[src/rtl/gb_oam_dma_arbiter.sv]
// gb_oam_dma_arbiter
// Owns the system memory bus between gb_cpu and the memory map and runs the
// OAM DMA engine behind register FF46. A write to FF46 copies DMA_LEN bytes
// from {FF46, 8'h00} to OAM_BASE. While the copy runs, the CPU can only reach
// HRAM (FF80-FFFE) and FF46.
//
// Optional feature macro: GB_DMA_RESTART_EN
//   defined   : an FF46 write during a transfer reloads the source and
//               restarts the copy from byte 0.
//   undefined : an FF46 write during a transfer is ignored completely.
module gb_oam_dma_arbiter #(
  parameter logic [15:0] OAM_BASE = 16'hFE00,
  parameter int unsigned DMA_LEN  = 160
) (
  input  logic        clk,
  input  logic        reset,
  input  logic [15:0] cpu_addr_i,
  input  logic [7:0]  cpu_wdata_i,
  input  logic        cpu_we_i,
  output logic [7:0]  cpu_rdata_o,
  output logic [15:0] mem_addr_o,
  output logic [7:0]  mem_wdata_o,
  output logic        mem_we_o,
  input  logic [7:0]  mem_rdata_i,
  output logic        dma_active_o
);

  localparam logic [15:0] FF46_ADDR = 16'hFF46;
  localparam logic [15:0] HRAM_LO   = 16'hFF80;
  localparam logic [15:0] HRAM_HI   = 16'hFFFE;
  localparam logic [7:0]  LAST_IDX  = 8'(DMA_LEN - 32'd1);
  localparam logic [7:0]  LOCKED_RD = 8'hFF;

`ifdef GB_DMA_RESTART_EN
  localparam logic RESTART_EN = 1'b1;
`else
  localparam logic RESTART_EN = 1'b0;
`endif

  typedef enum logic [1:0] {
    ST_IDLE  = 2'd0,
    ST_START = 2'd1,
    ST_READ  = 2'd2,
    ST_WRITE = 2'd3
  } state_t;

  // HRAM stays reachable by the CPU while a transfer is running.
  function automatic logic is_hram(input logic [15:0] addr);
    return (addr >= HRAM_LO) && (addr <= HRAM_HI);
  endfunction

  state_t      state_r;
  logic [7:0]  src_hi_r;
  logic [7:0]  idx_r;
  logic [7:0]  buf_r;
  logic        dma_active_r;

  logic        ff46_sel_s;
  logic        ff46_wr_s;
  logic        hram_sel_s;
  logic        busy_s;
  logic        restart_s;
  logic [15:0] oam_addr_s;
  logic [15:0] src_addr_s;

  assign ff46_sel_s   = (cpu_addr_i == FF46_ADDR);
  assign ff46_wr_s    = ff46_sel_s & cpu_we_i;
  assign hram_sel_s   = is_hram(cpu_addr_i);
  assign busy_s       = (state_r != ST_IDLE);
  assign restart_s    = RESTART_EN & busy_s & ff46_wr_s;
  assign oam_addr_s   = OAM_BASE + {8'h00, idx_r};
  assign src_addr_s   = {src_hi_r, idx_r};
  assign dma_active_o = dma_active_r;

  // Bus steering: CPU passthrough when idle or in HRAM, DMA owns it otherwise.
  always_comb begin
    mem_addr_o  = cpu_addr_i;
    mem_wdata_o = cpu_wdata_i;
    mem_we_o    = 1'b0;
    cpu_rdata_o = mem_rdata_i;
    if (reset) begin
      mem_we_o = 1'b0;
    end else if (!busy_s || hram_sel_s) begin
      // FF46 is decoded here and never reaches the memory map.
      mem_we_o    = cpu_we_i & ~ff46_sel_s;
      cpu_rdata_o = ff46_sel_s ? src_hi_r : mem_rdata_i;
    end else begin
      // Locked-out CPU: reads float high, writes vanish, FF46 still works.
      cpu_rdata_o = ff46_sel_s ? src_hi_r : LOCKED_RD;
      case (state_r)
        ST_START: begin
          mem_addr_o  = {src_hi_r, 8'h00};
          mem_wdata_o = buf_r;
          mem_we_o    = 1'b0;
        end
        ST_READ: begin
          mem_addr_o  = src_addr_s;
          mem_wdata_o = buf_r;
          mem_we_o    = 1'b0;
        end
        ST_WRITE: begin
          mem_addr_o  = oam_addr_s;
          mem_wdata_o = buf_r;
          mem_we_o    = 1'b1;
        end
        default: begin
          mem_we_o = 1'b0;
        end
      endcase
    end
  end

  // DMA sequencer: FF46 register, byte index, data buffer and busy flag.
  always_ff @(posedge clk) begin
    if (reset) begin
      state_r      <= ST_IDLE;
      src_hi_r     <= 8'hFF;
      idx_r        <= 8'h00;
      buf_r        <= 8'h00;
      dma_active_r <= 1'b0;
    end else if (restart_s) begin
      // New source mid-transfer: start over, busy flag never drops.
      src_hi_r     <= cpu_wdata_i;
      idx_r        <= 8'h00;
      state_r      <= ST_START;
      dma_active_r <= 1'b1;
    end else if (busy_s && hram_sel_s) begin
      // CPU took the bus for an HRAM access; freeze the transfer one cycle.
      state_r      <= state_r;
      idx_r        <= idx_r;
      buf_r        <= buf_r;
      dma_active_r <= 1'b1;
    end else begin
      case (state_r)
        ST_IDLE: begin
          if (ff46_wr_s) begin
            src_hi_r     <= cpu_wdata_i;
            state_r      <= ST_START;
            dma_active_r <= 1'b1;
          end else begin
            state_r      <= ST_IDLE;
            dma_active_r <= 1'b0;
          end
        end
        ST_START: begin
          idx_r   <= 8'h00;
          state_r <= ST_READ;
        end
        ST_READ: begin
          buf_r   <= mem_rdata_i;
          state_r <= ST_WRITE;
        end
        ST_WRITE: begin
          if (idx_r == LAST_IDX) begin
            state_r      <= ST_IDLE;
            dma_active_r <= 1'b0;
          end else begin
            idx_r   <= idx_r + 8'd1;
            state_r <= ST_READ;
          end
        end
        default: begin
          state_r      <= ST_IDLE;
          dma_active_r <= 1'b0;
        end
      endcase
    end
  end

endmodule

[config.mk]
export PLATFORM = ihp-sg13g2
export DESIGN_NAME = gb_oam_dma_arbiter
export DESIGN_NICKNAME = d
export VERILOG_FILES = /design/src/rtl/gb_oam_dma_arbiter.sv
export SDC_FILE = /design/constraint.sdc
export NUM_CORES = 1
export LEC_CHECK = 0
export BUFFER_PORTS_ARGS = -buffer_cell sg13g2_buf_2
export CORE_MARGIN = 25
export CORE_UTILIZATION = 53
export CTS_CLUSTER_DIAMETER = 40
export DETAILED_ROUTE_END_ITERATION = 8
export GPL_ROUTABILITY_DRIVEN = 1
export PLACE_DENSITY = 0.82
export SETUP_SLACK_MARGIN = 0.1
export SLEW_MARGIN = 15
export SYNTH_ARGS = -nofsm -noshare
export SYNTH_HDL_FRONTEND = slang
export SYNTH_SLANG_ARGS = --single-unit
[constraint.sdc]
create_clock -name clk -period 1.2 [get_ports clk]
set_input_delay 0.06 -clock clk [delete_from_list [all_inputs] [get_ports clk]]
set_output_delay 0.06 -clock clk [all_outputs]
set_load 0.1 [all_outputs]
==> summary.md, run 1 <==
| Metric | Value |
|---|---|
| CTS Hold Buffers Added | `0` |
| H-Tree Depth | `2` |
| Die Ht | `131.5 um` |
| Initial Util | `55.02%` |
| Mean post-synth cell area | `14.20 um^2` |
| CTS Buf Count | `5` |
| Exit stage | `4_1_cts` |
| Placed Cells incl. Taps | `390` |
| Num rows | `21` |
| First Err | `[ERROR DPL-0038] Utilization greater than 100%, impossible to legalize` |
| Syn Std Cell Area | `0.003522 mm^2` |
| Register area share after synthesis | `37.56%` |
| Status | `stopped before the end` |
| CTS root buffer | `buf_4` |
| Mapped Cells | `248` |
| Num Clock Sinks | `27` |
| Ys Warns | `1` |
| Seq cells post-synth | `27` |
| Die Wd | `131.5 um` |
| Synth unique cells | `28` |
| Final HPWL DP | `10.95 mm` |
| Post-CTS Repair Setup Buffers | `30` |
| Num ports | `69` |
| RePlAce Congestion | `0.5557` |
| Clock Tree Buf Depth | `2` |
| Post-CTS Resized | `65` |
| I/O Buffers | `68` |
==> synth_stat cells, drive strengths merged <==
library cell,number,area share [%]
buf,16,6.1
nand2,16,3.3
nor4,2,0.62
a221oi,3,1.2
and3,1,0.36
nor2,6,1.2
o21ai,22,5.7
nand4,6,1.9
or3,1,0.36
nand2b,10,2.6
nor2b,2,0.52
xor2,1,0.41
nand3b,2,0.72
or2,12,3.1
mux2,18,9.3
nand3,15,3.9
tiehi,1,0.21
nor3,14,4.6
and2,1,0.26
a21o,7,2.5
a21oi,32,8.6
inv,33,5.1
dfrbpq,27,38
==> per-stage QoR <==
| stage | instance area [um^2] | hold slack, ns | setup TNS, ns | setup slack [ns] | util (%) |
|---|---|---|---|---|---|
| detailed placement | 5966 | 0.2518 | -7.443 | -0.2717 | 93.20 |
| global placement | 5966 | 0.2402 | -0.5967 | -0.06357 | 93.20 |
| floorplan | 3783 | 0.1658 | -4.873 | -0.3481 | - |
==> cell families after synthesis <==
logic type,after synthesis,share of synthesized area (%)
other,1,0.2061
AO/OA/AOI/OAI,64,17.98
AND/OR/NAND/NOR,88,23.39
XOR/XNOR,1,0.4122
buffers and inverters,49,11.18
multiplexers,18,9.274
flip-flops,27,37.56
==> run 2, diff against run 1 <==
--- a/config.mk
+++ b/config.mk
@@ -7,12 +7,10 @@
 export LEC_CHECK = 0
 export BUFFER_PORTS_ARGS = -buffer_cell sg13g2_buf_2
 export CORE_MARGIN = 25
-export CORE_UTILIZATION = 53
-export CTS_CLUSTER_DIAMETER = 40
+export CORE_UTILIZATION = 40
 export DETAILED_ROUTE_END_ITERATION = 8
 export GPL_ROUTABILITY_DRIVEN = 1
-export PLACE_DENSITY = 0.82
-export SETUP_SLACK_MARGIN = 0.1
+export PLACE_DENSITY_LB_ADDON = 0.15
 export SLEW_MARGIN = 15
 export SYNTH_ARGS = -nofsm -noshare
 export SYNTH_HDL_FRONTEND = slang
==> summary.md, run 2 <==
| Metric | Value |
|---|---|
| Pleak | `0.2051 uW` |
| RePlAce Congestion | `0.5035` |
| Mux share of post-synthesis cell area | `9.274%` |
| Failing checks | `setup timing` |
| Power Density | `345.4 mW/mm^2` |
| Clock Skew | `0.006107 ns` |
| Vias per cell | `5.266` |
| Setup WS post-layout | `-0.1698 ns` |
| Compound-Gate Fraction of Synth Area | `17.98%` |
| Crit path DAT | `1.31 ns` |
| XOR/XNOR Fraction of Synth Area | `0.4122%` |
| Number of global-route vias before repair | `2256` |
| Worst-margin pin slew | `0.2412 ns` |
| Largest net degree at the start of global routing | `9` |
| Num ports | `69` |
| Routed WL | `9.629 mm` |
| Core area | `0.008448 mm^2` |
| Register area share after synthesis | `37.56%` |
| Tap Cells | `0` |
| Simple-gate share of the synthesized area | `23.39%` |
| Area contributors post-synth | `dfrbpq_1 38%, mux2_1 9.3%, a21oi_1 7.7%, o21ai_1 5.7%, inv_1 5.1%` |
| Final min period | `1.370 ns` |
| Fmax | `0.7301 GHz` |
| Seq cells post-synth | `27` |
| Remaining global-route overflow | `0` |
| Final HPWL DP | `7.940 mm` |
| Leading cell type in the layout, fill and taps excluded | `buf_2` |
| Hold Slack | `0.03234 ns` |
| Clock-pin slew on the worst setup and hold paths | `0.05 ns` |
| Layout area overhead | `74.86%` |
| Status | `complete, but fails checks` |
| Pins over their fanout limit | `0` |
| Die ar. | `0.02069 mm^2` |
| CTS Buf Count | `5` |
| DR iter-0 viols | `139` |
| DR pass1 iterations | `4` |
| Ys Warns | `1` |
| Fraction of layout cells with a size suffix above 1 | `33.33%` |
| Worst R2R Path Depth | `8` |
| Num Clock Sinks | `27` |
| Top-area cell type share of the netlist area | `37.56%` |
| R2r setup slk | `0.07 ns` |
| Initial Util | `41.69%` |
| Maxcap violations | `0` |
| N_diodes | `0` |
| Initial antenna violation count | `0` |
| Mapped Cells | `248` |
| I/O Buffers | `68` |
| Layout Nets | `438` |
| CTS root buffer | `buf_4` |
| Clock Tree Buf Depth | `2` |
| Most instantiated cells after synthesis | `33 x inv_1, 30 x a21oi_1, 27 x dfrbpq_1, 22 x o21ai_1, 18 x mux2_1` |
| Synth unique cells | `28` |
| Via Count | `2117` |
| Die Wd | `143.8 um` |
| Clock latency on the worst-skew pair | `0.20 ns` |
| Post-DRT Antenna Nets | `0` |
| Worst hold stages | `3` |
| CTS tree | `done` |
| Worst VDD drop | `5.289 mV` |
| Hold Path Origin | `mem_rdata_i[3]` |
| DR DRC count | `0` |
| RR Endpoint | `idx_r[1]$_SDFFE_PP0P_` |
| Setup Viol. Count Final | `32` |
| Die Ht | `143.8 um` |
| RSZ-0062 raised after global routing | `true` |
| Slew Viols, Final | `0` |
| Most frequent cell after synthesis | `inv_1` |
| Top Registers | `buf_r (8), idx_r (8), src_hi_r (8)` |
| Mean post-synth cell area | `14.20 um^2` |
| Syn Std Cell Area | `0.003522 mm^2` |
| Tcrit/Tclk final | `114.1%` |
| H-Tree Depth | `2` |
| Num rows | `24` |
| Setup TNS | `-3.597 ns` |
| Max-slew headroom | `90.38%` |
| Final hold violation count | `0` |
| R2R Path Start | `state_r[1]$_SDFFE_PP0N_` |
| Critical Path RT | `1.14 ns` |
| Most frequent cells in the layout | `52 x buf_2, 46 x buf_1, 33 x buf_16` |
| Critical path capture point type | `output pin` |
| Largest family of logic cells by synthesized area | `simple AND/OR/NAND/NOR gates` |
| Hold Path Class | `primary input to flop` |
| Largest area contributor in the netlist | `dfrbpq_1` |
| Startpoint types | `flop` |
| Crit Path Category | `flop to output pin` |
| GR Util All Layers | `6.349%` |
| First-pass GRT wire length | `14.51 mm` |
| CP Max Fanout | `6` |
| WHS Endpoint | `buf_r[3]$_SDFFE_PP0P_` |
| Ys flop type | `dfrbpq_1` |
| Drt wl/cell | `23.95 um` |
-- run 2: cell counts after synthesis --
Identical to the previous run, type by type.
-- run 2: layout make-up --
class | count | area (um^2)
Sequential cell | 27 | 1326
Clock buffer | 5 | 72.58
Multi-Input combinational cell | 171 | 1916
Inverter | 33 | 183.3
Fill cell | 404 | 2290
Tie cell | 27 | 196.0
Clock inverter | 1 | 5.443
Timing Repair Buffer | 138 | 2459
-- run 2: per-layer routing --
| layer | GRT usage [%] | share of wire, % | vias to the layer above | wire, um |
|---|---|---|---|---|
| Metal1 | - | - | 1148 | - |
| Metal2 | 16.85 | 56 | 936 | 5406 |
| Metal3 | 9.441 | 41 | 33 | 3957 |
| Metal4 | 0 | 2.8 | 0 | 265 |
| Metal5 | 0 | 0 | - | 0 |
-- run 2: per-stage QoR --
stage | utilization, % | cells | total power (uW) | area [um^2] | worst slack [ns]
6_report | 72.90 | 402 | 2127 | 6158 | -0.1698
5_1_grt | 72.90 | 402 | 2195 | 6158 | -0.2778
4_1_cts | 71.01 | 394 | 2142 | 5998 | -0.1478
3_5_place_dp | 69.03 | 382 | 1783 | 5831 | -0.1277
3_3_place_gp | 69.03 | 382 | 1779 | 5831 | -0.07897
2_1_floorplan | - | 274 | 1441 | 3759 | -0.3481
-- run 2: power breakdown --
| part | switching, uW | total [uW] | internal, uW |
|---|---|---|---|
| clock network | 199 | 356 | 157 |
| registers | 0.00493 | 1170 | 1170 |
| logic | 316 | 597 | 282 |
| total | 515 | 2130 | 1610 |
-- run 2: how the worst max path moves through the flow --
stage / end / slack, ns / from / cells past startpoint
CTS: mem_addr_o[8] / -0.15 / state_r[1]$_SDFFE_PP0N_ / 7
global placement: src_hi_r[4]$_SDFFE_PP1P_ / -0.08 / cpu_addr_i[0] / 8
floorplan: mem_addr_o[0] / -0.35 / cpu_addr_i[9] / 6
finish: mem_addr_o[11] / -0.17 / state_r[0]$_SDFFE_PP0N_ / 7
detailed placement: mem_addr_o[8] / -0.13 / cpu_addr_i[6] / 9
global route: mem_addr_o[11] / -0.28 / state_r[0]$_SDFFE_PP0N_ / 7
-- run 2: logic make-up after synthesis --
family	count (synthesis)
AOI/OAI and AO/OA	64
other	1
muxes	18
xor gates and xnor gates	1
DFF	27
and+or+nand+nor	88
buffers and inverters	49
-- run 2: timing repair --
item                                    CTS  global route
endpoints found under the setup margin   32            57
setup buffers                             6             8
pin swaps                                 6            11
hold buffers                              0             0
gates resized for setup                  16            19
-- run 2: worst max-delay path, cell delays in order, from the launching register on --
cell and delay [ns]:
dfrbpq_2 0.20, inv_2 0.03, a221oi_1 0.24, buf_2 0.18, buf_1 0.12, o21ai_1 0.07
o21ai_1 0.12, buf_16 0.15
No activity file was read; power rests on OpenSTA's default activity.
==> run 3, diff against run 2 <==
--- a/config.mk
+++ b/config.mk
@@ -8,6 +8,7 @@
 export BUFFER_PORTS_ARGS = -buffer_cell sg13g2_buf_2
 export CORE_MARGIN = 25
 export CORE_UTILIZATION = 40
+export CTS_BUF_LIST = sg13g2_buf_8
 export DETAILED_ROUTE_END_ITERATION = 8
 export GPL_ROUTABILITY_DRIVEN = 1
 export PLACE_DENSITY_LB_ADDON = 0.15
==> summary.md, run 3 (synthesis results as in run 2) <==
| Metric | Value |
|---|---|
| Hold Path Class | `primary input to flop` |
| Area of the multi-input gates | `0.001927 mm^2` |
| N_diodes | `0` |
| WHS Endpoint | `buf_r[3]$_SDFFE_PP0P_` |
| Fraction of layout cells with a size suffix above 1 | `34.40%` |
| Pleak | `0.2004 uW` |
| Initial Util | `41.69%` |
| Num Clock Sinks | `27` |
| R2R Path Start | `state_r[0]$_SDFFE_PP0N_` |
| Clock Tree Buf Depth | `2` |
| Layout area overhead | `86.09%` |
| Dpl ws | `-0.1277 ns` |
| Routed WL | `11.01 mm` |
| Largest net degree at the start of global routing | `9` |
| Comb power frac | `27.4%` |
| Num ports | `69` |
| Post-DRT Antenna Nets | `0` |
| Clock-pin slew on the worst setup and hold paths | `0.03 ns` |
| Worst R2R Path Depth | `8` |
| GR Util All Layers | `6.543%` |
| Failing checks | `setup timing` |
| Slowest stage delay, CP | `0.23 ns` |
| Switching Share | `23.06%` |
| Final hold violation count | `0` |
| Fmax | `0.7552 GHz` |
| CTS Hold Buffers Added | `0` |
| Finished Cell Area | `0.006554 mm^2` |
| DR pass1 iterations | `4` |
| RR Endpoint | `idx_r[5]$_SDFFE_PP0P_` |
| Worst-margin pin slew | `0.2764 ns` |
| Num rows | `24` |
| Slew Viols, Final | `0` |
| Pins over their fanout limit | `0` |
| NetSw | `543.6 uW` |
| FILL cells | `337` |
| H-Tree Depth | `2` |
| Worst hold stages | `3` |
| Seq. cell area | `0.001326 mm^2` |
| Clock Skew | `0.003485 ns` |
| Worst VDD drop | `4.701 mV` |
| Crit path DAT | `1.26 ns` |
| CTS Buf Count | `5` |
| Int Pwr | `1813 uW` |
| Crit-path cells | `buf_8 -> nand3_1 -> or2_1 -> a221oi_1 -> buf_2 -> buf_8 -> o21ai_1 -> o21ai_1 -> buf_16` |
| Clock power frac | `22.6%` |
| Max-slew headroom | `88.98%` |
| Leading cell type in the layout, fill and taps excluded | `buf_1` |
| Top Registers | `buf_r (8), idx_r (8), src_hi_r (8)` |
| CTS tree | `done` |
| Post-placement cell area | `0.005831 mm^2` |
| Hold Path Origin | `mem_rdata_i[3]` |
| Core area | `0.008448 mm^2` |
| Initial antenna violation count | `0` |
| Most frequent cells in the layout | `46 x buf_1, 42 x buf_2, 37 x buf_16` |
| Maxcap violations | `0` |
| Number of global-route vias before repair | `2274` |
| Via Count | `2291` |
| Final min period | `1.324 ns` |
| RePlAce Congestion | `0.5035` |
| DR iter-0 viols | `160` |
| DR DRC count | `0` |
| First-pass GRT wire length | `14.85 mm` |
| Layout Nets | `443` |
| Tcrit/Tclk final | `110.4%` |
| Final HPWL DP | `7.940 mm` |
| Power Density | `359.7 mW/mm^2` |
| Remaining global-route overflow | `0` |
| Crit Path Category | `primary input to output pin` |
| CP Max Fanout | `8` |
| Critical path capture point type | `output pin` |
| Drt wl/cell | `27.04 um` |
| Die Wd | `143.8 um` |
| Clock latency on the worst-skew pair | `0.15 ns` |
| Critical Path RT | `1.14 ns` |
| Tap Cells | `0` |
| RSZ-0062 raised after global routing | `true` |
| Die Ht | `143.8 um` |
| Setup WS post-layout | `-0.1242 ns` |
| Setup Viol. Count Final | `32` |
| I/O Buffers | `68` |
| R2r setup slk | `0 ns` |
| Die ar. | `0.02069 mm^2` |
| Crit path max-delay cell type | `a221oi_1` |
| Vias per cell | `5.629` |
| Flop pwr share | `50.0%` |
| Setup crit start | `cpu_addr_i[6]` |
| Startpoint types | `primary input` |
| CTS root buffer | `buf_8` |
| Status | `complete, but fails checks` |
run 3: changes by cell type in the layout (fill, tap and decap cells not counted):
cell / previous run / this run
inv_1: 32 / 33
nor3_1: 6 / 5
buf_2: 52 / 42
inv_2: 2 / 1
nor2_1: 5 / 4
nor3_2: 8 / 9
buf_8: 6 / 21
buf_4: 6 / 2
nor2_2: 1 / 2
buf_16: 33 / 37
run 3: worst max path at each step:
stage / end / slack, ns
final: mem_addr_o[10] / -0.12
after global routing: mem_addr_o[10] / -0.22
after CTS: mem_addr_o[8] / -0.08
after detailed placement: mem_addr_o[8] / -0.13
after global placement: src_hi_r[4]$_SDFFE_PP1P_ / -0.08
after floorplan: mem_addr_o[0] / -0.35
run 3: cell type report:
cell class                      instances  area share (%)
Inverter                               33           2.769
Sequential cell                        27           20.24
Clock inverter                          1         0.08306
Tie cell                               27           2.990
Timing Repair Buffer                  143           42.72
Clock buffer                            5           1.800
Multi-Input combinational cell        171           29.40
run 3: critical path, delay by kind of cell:
| kind | cells | cell delay, ns |
|---|---|---|
| AO/OA/AOI/OAI | 3 | 0.42 |
| AND/OR/NAND/NOR | 2 | 0.28 |
| buffers and inverters | 4 | 0.49 |
run 3: per-stage QoR:
step | setup TNS, ns | total power (uW) | cells | utilization, % | hold WS, ns
6_report | -2.569 | 2357 | 407 | 77.58 | 0.09370
5_1_grt | -5.243 | 2424 | 407 | 77.58 | 0.09193
4_1_cts | -1.600 | 2327 | 401 | 72.74 | 0.08712
3_5_place_dp | -3.800 | 1783 | 382 | 69.03 | 0.2487
3_3_place_gp | -1.834 | 1779 | 382 | 69.03 | 0.2401
2_1_floorplan | -4.873 | 1441 | 274 | - | 0.1658
run 3: what timing repair did:
action / in CTS / in global routing
resized for setup: 19 / 42
hold endpoints to repair: 0 / 0
endpoints found under the setup margin: 32 / 57
setup buffers: 15 / 11
pin swaps: 13 / 23
run 3: power by group through the flow:
stage,combinational (uW),clock [uW],sequential [uW]
floorplan,252,0,1190
global placement,590,0,1190
detailed placement,593,0,1190
CTS,605,543,1180
global route,668,579,1180
finish,646,532,1180
run 3: metal layers:
metal / wire [um] / up-vias / track usage (%)
Metal1: - / 1154 / -
Metal2: 6058 / 1048 / 17.74
Metal5: 10 / - / 0
Metal3: 4297 / 87 / 9.388
Metal4: 639 / 2 / 0.06867
==> run 4, diff against run 3 <==
--- a/config.mk
+++ b/config.mk
@@ -6,10 +6,10 @@
 export NUM_CORES = 1
 export LEC_CHECK = 0
 export BUFFER_PORTS_ARGS = -buffer_cell sg13g2_buf_2
-export CORE_MARGIN = 25
-export CORE_UTILIZATION = 40
+export CORE_AREA = 25 25 116 119
 export CTS_BUF_LIST = sg13g2_buf_8
 export DETAILED_ROUTE_END_ITERATION = 8
+export DIE_AREA = 0 0 141 144
 export GPL_ROUTABILITY_DRIVEN = 1
 export PLACE_DENSITY_LB_ADDON = 0.15
 export SLEW_MARGIN = 15
==> constraint.sdc (replaced) <==
create_clock -name clk -period 1.68 [get_ports clk]
set_input_delay 0.084 -clock clk [delete_from_list [all_inputs] [get_ports clk]]
set_output_delay 0.084 -clock clk [all_outputs]
set_load 0.1 [all_outputs]
==> summary.md, run 4 (synthesis results as in run 2) <==
| Metric | Value |
|---|---|
| Clock Tree Buf Depth | `2` |
| FILL cells | `444` |
| Remaining global-route overflow | `0` |
| Maxcap violations | `0` |
| RR Endpoint | `idx_r[7]$_SDFFE_PP0P_` |
| Crit path top cell by count | `buf_2` |
| Crit Path Category | `flop to output pin` |
| Die ar. | `0.02030 mm^2` |
| Power Density | `309.9 mW/mm^2` |
| Crit-path cells | `inv_1 -> a221oi_1 -> buf_2 -> buf_1 -> mux2_1 -> buf_2` |
| Dpl ws | `0.1508 ns` |
| Num rows | `24` |
| Hold Path Origin | `mem_rdata_i[6]` |
| Tcrit/Tclk final | `89.93%` |
| Routed WL | `8.927 mm` |
| Status | `completed` |
| Final hold violation count | `0` |
| Pins over their fanout limit | `0` |
| Tap Cells | `0` |
| CTS Buf Count | `5` |
| Drt wl/cell | `24.80 um` |
| Worst-margin pin slew | `0.4639 ns` |
| Setup Viol. Count Final | `0` |
| Number of global-route vias before repair | `2006` |
| CTS tree | `done` |
| Slew Viols, Final | `0` |
| RePlAce Congestion | `0.5321` |
| Worst R2R Path Depth | `6` |
| Vias per cell | `5.422` |
| Core area | `0.008187 mm^2` |
| Slowest stage delay, CP | `0.27 ns` |
| Worst hold stages | `3` |
| WHS Endpoint | `buf_r[6]$_SDFFE_PP0P_` |
| Most frequent cells in the layout | `54 x buf_2, 34 x inv_1, 30 x a21oi_1` |
| Startpoint types | `flop` |
| Leading cell type in the layout, fill and taps excluded | `buf_2` |
| Tot Pwr | `1545 uW` |
| Post-DRT Antenna Nets | `0` |
| H-Tree Depth | `2` |
| Critical path capture point type | `output pin` |
| Max-slew headroom | `81.50%` |
| Clock-pin slew on the worst setup and hold paths | `0.03 ns` |
| R2r setup slk | `0.24 ns` |
| I/O Buffers | `68` |
| First-pass GRT wire length | `13.48 mm` |
| Pleak | `0.2349 uW` |
| Worst VDD drop | `2.922 mV` |
| Largest net degree at the start of global routing | `9` |
| Fmax | `0.6619 GHz` |
| Metal2 Use GR | `15.95%` |
| R2R Path Start | `state_r[0]$_SDFFE_PP0N_` |
| Num ports | `69` |
| N_diodes | `0` |
| Layout area overhead | `41.58%` |
| Final min period | `1.511 ns` |
| GRT Max-Usage Layer | `Metal2` |
| Crit path max-delay cell type | `dfrbpq_1` |
| DR pass1 iterations | `4` |
| Crit path DAT | `1.43 ns` |
| Initial antenna violation count | `0` |
| Fraction of layout cells with a size suffix above 1 | `23.33%` |
| Via Count | `1952` |
| Critical Path RT | `1.60 ns` |
| Setup WS post-layout | `0.1691 ns` |
| GR Util All Layers | `6.027%` |
| Clock latency on the worst-skew pair | `0.15 ns` |
| Die Wd | `141 um` |
| CP Max Fanout | `8` |
| Die Ht | `144 um` |
| GRT Metal3 Usage | `8.882%` |
| Clock Skew | `0.001189 ns` |
| Setup TNS | `0 ns` |
| Initial Util | `43.02%` |
| GR Metal4 Demand/Resource | `0%` |
| Layout Nets | `396` |
| Top Registers | `buf_r (8), idx_r (8), src_hi_r (8)` |
| CTS Hold Buffers Added | `0` |
| DR DRC count | `0` |
| Hold Path Class | `primary input to flop` |
| Final HPWL DP | `7.643 mm` |
| CTS root buffer | `buf_8` |
| Hold Slack | `0.1171 ns` |
| DR iter-0 viols | `115` |
| Num Clock Sinks | `27` |
| RSZ-0062 raised after global routing | `false` |
-- run 4: area by class of cell --
cell class | count | area [um^2] | area share [%]
clock buffer | 5 | 117.9 | 2.365
sequential | 27 | 1323 | 26.53
multi-input combinational | 171 | 1798 | 36.06
clock inverter | 1 | 5.443 | 0.1092
tie | 27 | 196.0 | 3.930
inverter | 33 | 179.6 | 3.603
timing repair buffer | 96 | 1366 | 27.40
-- run 4: power by group --
| part | switching, uW | total [uW] | internal, uW |
|---|---|---|---|
| combinational | 207 | 327 | 120 |
| clock | 154 | 376 | 222 |
| sequential | 0.00516 | 842 | 842 |
-- run 4: worst max path at each step --
| stage | slack, ns | cells past startpoint | from | endpoint |
|---|---|---|---|---|
| 6_report | 0.17 | 6 | state_r[0]$_SDFFE_PP0N_ | mem_wdata_o[0] |
| 5_1_grt | 0.02 | 7 | state_r[0]$_SDFFE_PP0N_ | mem_addr_o[2] |
| 4_1_cts | 0.11 | 6 | state_r[0]$_SDFFE_PP0N_ | mem_wdata_o[2] |
| 3_5_place_dp | 0.15 | 7 | cpu_addr_i[4] | idx_r[7]$_SDFFE_PP0P_ |
| 3_3_place_gp | 0.23 | 8 | cpu_addr_i[6] | mem_wdata_o[3] |
| 2_1_floorplan | 0.08 | 6 | cpu_addr_i[9] | mem_addr_o[0] |
-- run 4: what timing repair did --
action,4_1_cts,5_1_grt
setup buffers,0,0
setup endpoints to repair,0,6
resized for setup,0,4
-- run 4: routing by layer --
| metal | wire length (um) | part of all wire, % |
|---|---|---|
| Metal2 | 4995 | 56 |
| Metal3 | 3683 | 41 |
| Metal4 | 248 | 2.8 |
| Metal5 | 0 | 0 |
-- run 4: critical path, delay by kind of cell, from the launching register on --
kind / cells / cell delay (ns)
muxes: 1 / 0.19
buffers and inverters: 4 / 0.61
DFF: 1 / 0.27
AOI/OAI and AO/OA: 1 / 0.20
-- run 4: metrics by stage --
step,utilization [%],instance area (um^2),instances
after global routing,60.90,4986,360
after detailed placement,59.18,4844,354
after global placement,59.18,4844,354
final,60.90,4986,360
after CTS,60.68,4968,360
after floorplan,-,3710,274
